`src/rtl/sync_r2w_nstage.sv`:
```
// Write-side synchronizer for the async FIFO read pointer: an SYNC_STAGES-deep Gray
// capture chain, registered Gray->binary conversion, write-side fill level and Gray-step checker.
module sync_r2w_nstage #(
    parameter int ADDRSIZE    = 4,
    parameter int SYNC_STAGES = 2,
    parameter bit CHECK_GRAY  = 1'b1
) (
    input  logic                wclk,
    input  logic                wrst_n,
    input  logic [ADDRSIZE:0]   rptr,
    input  logic [ADDRSIZE:0]   wbin,
    input  logic                err_clr,
    output logic [ADDRSIZE:0]   wq_rptr,
    output logic [ADDRSIZE:0]   wq_rptr_bin,
    output logic                rptr_upd,
    output logic [ADDRSIZE:0]   wfill,
    output logic                gray_err
);

    localparam int PW = ADDRSIZE + 1;

    generate
        if (SYNC_STAGES < 2 || SYNC_STAGES > 4) begin : g_bad_depth
            $fatal(1, "sync_r2w_nstage: SYNC_STAGES must be 2..4");
        end
    endgenerate

    logic [PW-1:0] sync_q [SYNC_STAGES];
    logic [PW-1:0] prev;
    logic [PW-1:0] step;
    logic          multi_bit;

    // Plain flop chain: only stage 0 touches the asynchronous pointer.
    always_ff @(posedge wclk) begin
        if (!wrst_n) begin
            for (int i = 0; i < SYNC_STAGES; i++) begin
                sync_q[i] <= '0;
            end
        end else begin
            sync_q[0] <= rptr;
            for (int i = 1; i < SYNC_STAGES; i++) begin
                sync_q[i] <= sync_q[i-1];
            end
        end
    end

    assign wq_rptr = sync_q[SYNC_STAGES-1];

    function automatic logic [PW-1:0] gray2bin(input logic [PW-1:0] g);
        logic [PW-1:0] b;
        b[PW-1] = g[PW-1];
        for (int i = PW - 2; i >= 0; i--) begin
            b[i] = b[i+1] ^ g[i];
        end
        return b;
    endfunction

    // More than one bit set in the step means an illegal Gray transition.
    assign step      = wq_rptr ^ prev;
    assign multi_bit = (step & (step - PW'(1))) != '0;

    always_ff @(posedge wclk) begin
        if (!wrst_n) begin
            prev        <= '0;
            wq_rptr_bin <= '0;
            rptr_upd    <= 1'b0;
            wfill       <= '0;
        end else begin
            prev        <= wq_rptr;
            wq_rptr_bin <= gray2bin(wq_rptr);
            rptr_upd    <= (wq_rptr != prev);
            wfill       <= wbin - wq_rptr_bin;
        end
    end

    generate
        if (CHECK_GRAY) begin : g_check
            // A new error in the same cycle as err_clr keeps the flag set.
            always_ff @(posedge wclk) begin
                if (!wrst_n) begin
                    gray_err <= 1'b0;
                end else if (multi_bit) begin
                    gray_err <= 1'b1;
                end else if (err_clr) begin
                    gray_err <= 1'b0;
                end
            end
        end else begin : g_no_check
            assign gray_err = 1'b0;
        end
    endgenerate

endmodule

```
`config.mk`:
```
export PLATFORM = asap7
export DESIGN_NAME = sync_r2w_nstage
export DESIGN_NICKNAME = d
export VERILOG_FILES = /design/src/rtl/sync_r2w_nstage.sv
export SDC_FILE = /design/constraint.sdc
export NUM_CORES = 1
export LEC_CHECK = 0
export BUFFER_PORTS_ARGS = -buffer_cell BUFx2_ASAP7_75t_R
export CAP_MARGIN = 20
export CORE_MARGIN = 2.5
export CORE_UTILIZATION = 56
export CORNER = BC
export DETAILED_ROUTE_END_ITERATION = 8
export PLACE_DENSITY = 0.84
export SLEW_MARGIN = 20
export SYNTH_ARGS = -nofsm -noshare
export SYNTH_HDL_FRONTEND = slang
export SYNTH_SLANG_ARGS = --single-unit
```
`constraint.sdc`:
```
# times in ps, capacitances in fF
create_clock -name wclk -period 385 [get_ports wclk]
set_clock_uncertainty 10 [all_clocks]
set_input_delay 38.5 -clock wclk [delete_from_list [all_inputs] [get_ports wclk]]
set_output_delay 38.5 -clock wclk [all_outputs]
set_load 0.5 [all_outputs]
```
Word level (Yosys, flattened, before mapping)

Memories as Yosys holds them, arrays and structs flattened.
Index checks and enable logic that the tools add are counted.

Memories kept: 1
Output and inout port bits: 17
Bits of input ports: 13
Flip-flop bits (word level): 17
Bits in writable memories: 10
Word-level logic and storage cells: 25

Mux-type cells: 6
Equal/unequal tests: 1
Bitwise logic cells: 8
Reductions and logical operators: 2
Add/subtract/negate cells: 2

Memory list:

| memory | words | width | rd ports | clocked after memory_dff | write ports | line | text |
|---|---|---|---|---|---|---|---|
| sync_q | 2     | 5     | 2        | 0                        | 2           | 28   | `logic [PW-1:0] sync_q [SYNC_STAGES];` |

Operators by type and width:

| operator                                                            | count |
|---|---|
| 5-bit 2-to-1 mux                                                    | 2 |
| 5-bit bitwise AND                                                   | 1 |
| 5-bit inequality test                                               | 1 |
| 5-bit nonzero test                                                  | 1 |
| 5-bit by 1-bit subtractor with 5-bit output (second input constant) | 1 |
| 5-bit subtractor                                                    | 1 |
| 5-bit XOR                                                           | 1 |
| 1-bit 2-to-1 mux                                                    | 4 |
| 1-bit XOR                                                           | 4 |
| 1-bit bitwise OR                                                    | 2 |
| 2-bit nonzero test                                                  | 1 |

Depth between registers and ports, before layout

Gate-level depths: netlist of run 1.

Word-level depth: 5
Depth in mapped cells: 6

Least setup slack after synthesis of run 1

No wires, ideal clock.

Kind: reg2reg
Start point: reg wq_rptr_bin[0]
End point: reg wfill[3]
Buffers on the path: 0
Period minus slack after synthesis: 187.8 ps
Arrival time: 162.7 ps
Slack: 197.2 ps
Cell stages (with the launch flop): 7
Path through: DFFHQNx1 -> NOR2x1 -> FAx1 -> FAx1 -> XNOR2x2 -> XNOR2x2 -> AND2x2

Longest elaborated chain between the ends: 1

RTL lines:

| item                   | line | text |
|---|---|---|
| start, declared        | 14   | `output logic [ADDRSIZE:0] wq_rptr_bin,` |
| start signal, assigned | 70   | `wq_rptr_bin <= gray2bin(wq_rptr);` |
| 5-bit subtractor       | 72   | `wfill <= wbin - wq_rptr_bin;` |
| end signal, assigned   | 72   |  |
| end, declared          | 16   | `output logic [ADDRSIZE:0] wfill,` |

No other way between the ends.
A chain may end at the register's enable or synchronous reset.

Worst setup path in the final report of run 1

Ends and elaborated chain as after synthesis.

==> run summary, run 1 <==
M4 WL -> 37 um
Setup crit start -> wq_rptr_bin[0]$_SDFF_PN0_
peak supply drop -> 4.27 mV
H-tree depth -> 1
synthesis-to-layout area growth -> 20.2%
Mapped Avg Cell Area -> 0.141 um2
flop2flop setup slack -> 197 ps
#FFs+latches synth -> 26
GRT overflow -> 0
pins over their slew limit -> 0
clock root cell -> BUFx2
die area -> 105 um2
GPL Wtd Cong -> 0.444
Mapped Cells -> 109
WP data required -> 405 ps
Synth cell types -> 21
routed wire length -> 229 um
die width -> 10.2 um
Layout Nets -> 154
FMAX -> 5310 MHz
Final Setup Violations -> 0
status -> finished, final reports clean
PortBufs -> 29
Vias/cell -> 4.69
Multi-input gate area -> 6.24 um2
WL per Instance -> 1.32 um
CP Launch Type -> register
worst-path fanout max -> 3
via count -> 812
Reg-to-Reg End -> wfill[3]$_SDFF_PN0_
CTS clk-pin slew, worst paths -> 28 ps
initial DRC count -> 34
M3 routed WL -> 100 um
clock tree buffer depth -> 2
Setup crit end -> wfill[3]$_SDFF_PN0_
die height -> 10.2 um
Initial Utilization -> 0.609
Ports -> 30
crit path DAT -> 208 ps
TritonCTS clock tree -> built
RSZ-0062 raised after global routing -> false
synth warn -> 1
pwr dens -> 10,400 nW/um2
vias in the first global route -> 782
post-cts resize count -> 0
clk sink count -> 26
classification of the worst setup path -> reg -> reg
gr usage total -> 0.0280
Syn Nets -> 124
global-route wire length before repair -> 359 um
M2 Wirelength -> 76 um
hpwl dp -> 193 um
FP Rows -> 18
clock latency on the worst-skew pair -> 36 ps
fin crit period -> 188 ps
worst flop-to-flop path startpoint -> wq_rptr_bin[0]$_SDFF_PN0_
Seq/Total Area, Yosys -> 0.494
Pre-antenna DRT Iters -> 2
Leak -> 11.5 nW
Reg2Reg Depth -> 6
Synth Cell Area -> 15.3 um2
register area -> 7.58 um2
prevailing post-synth register cell -> DFFHQNx1
Design Power -> 0.191 mW
largest net degree at the start of global routing -> 23
Period Utilization, post-route -> 0.490
number of max-cap violations -> 0
fillcell total -> 133
highest metal used -> M5
CORE AREA -> 25.2 um2
Sum Neg Setup Slack -> 0 ps
CTS Buf Count -> 3
DRT antenna net count -> 0
Hold Path Class -> in -> reg
Rel. slew slack -> 0.797
fraction of layout cells with a size suffix above 1 -> 0.518
Tightest Pin Transition -> 64.8 ps
Critical Path End Type -> register
final hold violations -> 0
Post-synth ARST share -> 0
setup repair bufs after CTS -> 0
DRC viols -> 0
ANT cells -> 0
## worst max-delay path: stages, from the launching register on
cell,delay (ps)
DFFHQNx1,47
NOR2x1,16
FAx1,29
FAx1,22
XNOR2x2,25
XNOR2x2,20
AND2x2,14
## metal layers
metal,up-vias,track usage
M1,364,-
M2,399,0.0525
M4,13,0.0249
M6,0,0
M3,36,0.0478
M5,0,0.0140
M7,-,0
## per-stage QoR
step / hold WS [ps] / cell area, um2 / instances / utilization / worst slack (ps)
after floorplan: 22.8 / 15.3 / 109 / - / 197
after global placement: 23.0 / 17.9 / 166 / 0.711 / 187
after CTS: 0.162 / 18.1 / 169 / 0.720 / 194
final: 2.07 / 18.4 / 173 / 0.731 / 197
after global routing: 0.556 / 18.4 / 173 / 0.731 / 187
after detailed placement: 23.3 / 17.9 / 166 / 0.711 / 186
## repair_timing
item	in CTS	in global routing
endpoints found under the hold margin	0	4
setup endpoints to repair	0	0
hold buffers	0	4
## placed cells by master (no fill, tap or decap)
cell / synthesis / final
AOI21x1: 1 / 1
OA21x2: 2 / 2
MAJx2: 3 / 3
XOR2x1: 1 / 1
OR3x2: 1 / 1
AND2x4: 1 / 1
AND2x2: 16 / 16
INVx1: 20 / 20
XNOR2x2: 9 / 9
AND4x1: 2 / 2
AND3x1: 1 / 1
OR3x1: 2 / 2
NAND2x1: 2 / 2
FAx1: 2 / 2
XNOR2x1: 1 / 1
OA222x2: 1 / 1
NOR2x1: 8 / 8
BUFx2: 8 / 36
XOR2x2: 1 / 1
DFFHQNx1: 26 / 26
INVx2: 1 / 1
## registers in the layout (all words and copies together) (netlist names)
signal	cells
sync_q	10
rptr_upd	1
gray_err	1
wfill	5
wq_rptr_bin	5
prev	4
## worst min-delay path by stage
| stage | from | end | slack, ps | cells after the start |
|---|---|---|---|---|
| after global routing | rptr[0] | sync_q[0][0]$_SDFF_PN0_ | 0.6 | 2 |
| final | rptr[0] | sync_q[0][0]$_SDFF_PN0_ | 2 | 2 |
| after floorplan | sync_q[0][0]$_SDFF_PN0_ | sync_q[0][5]$_SDFF_PN0_ | 23 | 1 |
| after global placement | sync_q[0][0]$_SDFF_PN0_ | sync_q[0][5]$_SDFF_PN0_ | 23 | 1 |
| after detailed placement | sync_q[0][2]$_SDFF_PN0_ | sync_q[0][7]$_SDFF_PN0_ | 23 | 1 |
| after CTS | rptr[2] | sync_q[0][2]$_SDFF_PN0_ | 0.2 | 2 |
## power breakdown
group | internal (mW) | total [mW] | switching (mW)
logic | 0.0239 | 0.0388 | 0.0149
registers | 0.109 | 0.113 | 0.00378
clock network | 0.0107 | 0.0390 | 0.0282
## cells by family after synthesis
logic type | Yosys count | synth area share
adders and majority gates | 5 | 0.0523
DFF | 26 | 0.494
AOI/OAI and AO/OA | 4 | 0.0323
buffers and inverters | 29 | 0.0989
xor gates and xnor gates | 12 | 0.127
and+or+nand+nor | 33 | 0.195
## Yosys cell counts (2+ instances only)
cell      instances  share of area
MAJx2             3          0.026
XNOR2x2           9          0.094
FAx1              2          0.027
AND2x2           16          0.091
BUFx2             8          0.038
INVx1            20          0.057
OR3x1             2          0.011
OA21x2            2          0.013
NOR2x1            8          0.046
AND4x1            2          0.013
NAND2x1           2          0.011
DFFHQNx1         26           0.49
## cell type report
class / count / share of cell area
clock buffer: 3 / 0.0119
inverter: 21 / 0.0506
multi-input combinational: 54 / 0.339
sequential: 26 / 0.411
tap: 36 / 0.0570
timing repair buffer: 33 / 0.131
No activity file was read; power rests on OpenSTA's default activity.
==> run 2: changes to the inputs <==
--- a/config.mk
+++ b/config.mk
@@ -8,10 +8,10 @@
 export BUFFER_PORTS_ARGS = -buffer_cell BUFx2_ASAP7_75t_R
 export CAP_MARGIN = 20
 export CORE_MARGIN = 2.5
-export CORE_UTILIZATION = 56
+export CORE_UTILIZATION = 47
 export CORNER = BC
 export DETAILED_ROUTE_END_ITERATION = 8
-export PLACE_DENSITY = 0.84
+export PLACE_DENSITY = 0.75
 export SLEW_MARGIN = 20
 export SYNTH_ARGS = -nofsm -noshare
 export SYNTH_HDL_FRONTEND = slang
==> constraint.sdc (replaced) <==
# times in ps, capacitances in fF
create_clock -name wclk -period 170 [get_ports wclk]
set_clock_uncertainty 10 [all_clocks]
set_input_delay 17 -clock wclk [delete_from_list [all_inputs] [get_ports wclk]]
set_output_delay 17 -clock wclk [all_outputs]
set_load 0.5 [all_outputs]
==> run 2 against run 1 <==
  * The run now ends with negative setup slack unresolved
  * Worst hold slack got worse by 0.47 ps
  * Sequential share of layout area fell by 3.2 points
  * Combinational power increased to 2.5 times the previous value
  * Sequential cell count stayed put
  * Wire length increased by 7.9%
  * Sequential power rose by 130%
  * Critical path depth is the same
  * Die area grew 9.6%
  * Worst setup slack lost 210 ps
  * First-iteration DRC count decreased by 85%
  * Clock-buffer cell count did not move
  * Fmax increased by 0.49%
==> run summary, run 2 (same netlist as run 1, synthesis figures left out) <==
WP data required -> 192 ps
PortBufs -> 29
most frequent cells in the layout -> BUFx2, DFFHQNx1, INVx1
DRT antenna net count -> 0
Leak -> 12.4 nW
global-route wire length before repair -> 405 um
fin crit period -> 188 ps
classification of the worst setup path -> reg -> reg
gr usage total -> 0.0277
Layout Nets -> 172
CP max stage cell -> DFFHQNx1
fillcell total -> 179
HP Start -> err_clr
clock latency on the worst-skew pair -> 37 ps
Critical Path End Type -> register
die width -> 10.7 um
die area -> 115 um2
Post-Route Utilization -> 0.652
worst flop-to-flop path startpoint -> wq_rptr_bin[0]$_SDFF_PN0_
largest net degree at the start of global routing -> 16
DRC viols -> 0
clock tree buffer depth -> 2
Ports -> 30
worst-path fanout max -> 2
worst-case hold path end point -> gray_err$_SDFFE_PN0P_
synthesis-to-layout area growth -> 30.2%
die height -> 10.7 um
RSZ-0062 raised after global routing -> true
TritonCTS clock tree -> built
initial DRC count -> 5
CTS clk-pin slew, worst paths -> 31 ps
clock root cell -> BUFx2
peak supply drop -> 11.5 mV
Largest Register -> sync_q
FMAX -> 5330 MHz
WHS Path Cells -> 4
WL per Instance -> 1.26 um
crit path cell chain -> NOR2x1, FAx1, FAx1, XNOR2x2, XNOR2x2, AND2x2
Tightest Pin Transition -> 48.6 ps
Sum Neg Setup Slack -> -27.6 ps
Design Power -> 0.453 mW
GRT overflow -> 0
flop2flop setup slack -> -18 ps
status -> complete, but fails checks
Vias/cell -> 4.64
via count -> 909
biggest regs -> sync_q: 10 flops, wfill: 5 flops, wq_rptr_bin: 5 flops
CORE AREA -> 30.6 um2
Initial Utilization -> 0.501
final hold violations -> 0
Rel. slew slack -> 0.848
vias in the first global route -> 923
hpwl dp -> 218 um
Pre-antenna DRT Iters -> 4
dpl ws -> -23.6 ps
ANT cells -> 0
FP Rows -> 20
number of max-cap violations -> 0
CP Launch Type -> register
crit-path max cell delay -> 45 ps
Reg-to-Reg End -> wfill[3]$_SDFF_PN0_
Reg2Reg Depth -> 6
failing checks -> negative setup slack
final instance area -> 20.0 um2
routed wire length -> 247 um
clk sink count -> 26
pwr dens -> 22,700 nW/um2
CTS Buf Count -> 3
pins over their slew limit -> 0
Final Setup Violations -> 2
Period Utilization, post-route -> 1.10
fraction of layout cells with a size suffix above 1 -> 0.577
DP Area -> 18.3 um2
crit path DAT -> 210 ps
commonest non-fill, non-tap cell in the layout -> BUFx2
max FFs per register -> 10
post-cts resize count -> 0
Hold Path Class -> in -> reg
GPL Wtd Cong -> 0.435
fin worst setup slack -> -17.6 ps
H-tree depth -> 1
==> run 2: cell count changes in the layout (fill, tap and decap cells not counted), sizes merged <==
cell  before  now
INV       21   22
BUF       36   54
==> run 2: timing repair <==
action / 4_1_cts / 5_1_grt
setup buffers: 0 / 0
setup endpoints to repair: 2 / 2
hold buffers: 19 / 0
gates cloned: 0 / 0
hold endpoints to repair: 10 / 0
==> run 2: worst max-delay path by stage <==
stage | start | end | slack (ps) | cells past startpoint
global placement | wq_rptr_bin[0]$_SDFF_PN0_ | wfill[3]$_SDFF_PN0_ | -17 | 6
floorplan | wq_rptr_bin[0]$_SDFF_PN0_ | wfill[3]$_SDFF_PN0_ | -18 | 6
detailed placement | wq_rptr_bin[0]$_SDFF_PN0_ | wfill[3]$_SDFF_PN0_ | -24 | 6
finish | wq_rptr_bin[0]$_SDFF_PN0_ | wfill[3]$_SDFF_PN0_ | -18 | 6
global route | wq_rptr_bin[0]$_SDFF_PN0_ | wfill[3]$_SDFF_PN0_ | -26 | 6
CTS | wq_rptr_bin[0]$_SDFF_PN0_ | wfill[3]$_SDFF_PN0_ | -21 | 6
==> run 2: cell type report <==
cell class | count | area, um2 | area share
tap | 40 | 1.17 | 0.0584
clock inverter | 1 | 0.0729 | 0.00365
inverter | 21 | 0.933 | 0.0467
timing repair buffer | 51 | 3.76 | 0.188
sequential | 26 | 7.58 | 0.380
multi-input combinational | 54 | 6.24 | 0.312
clock buffer | 3 | 0.219 | 0.0109
==> run 2: metrics by stage <==
| step | std cells | hold slack, ps |
|---|---|---|
| final | 196 | 1.60 |
| after global routing | 196 | 1.04 |
| after CTS | 196 | 0.773 |
| after detailed placement | 173 | 20.9 |
| after global placement | 173 | 20.8 |
| after floorplan | 109 | 9.15 |
==> run 2: where the power goes <==
group	switching [mW]	internal [mW]
Clock	0.0695	0.0277
Sequential	0.00839	0.248
Combinational	0.0369	0.0620
Total	0.115	0.338
==> run 2: worst max-delay path: cells and delay by family, from the launching register on <==
family | cells | cell delay (ps)
xor+xnor | 2 | 46
fa+ha+maj | 2 | 53
simple gates | 2 | 29
flops | 1 | 45
==> run 2: layer usage <==
metal  part of all wire  GRT usage  vias up  wire [um]
M6                    0          0        0          0
M1                    -          -      401          -
M2                 0.36     0.0484      459         90
M7                    0          0        -          0
M3                 0.45     0.0561       37        112
M4                 0.13     0.0236       12         31
M5                0.049    0.00758        0         12
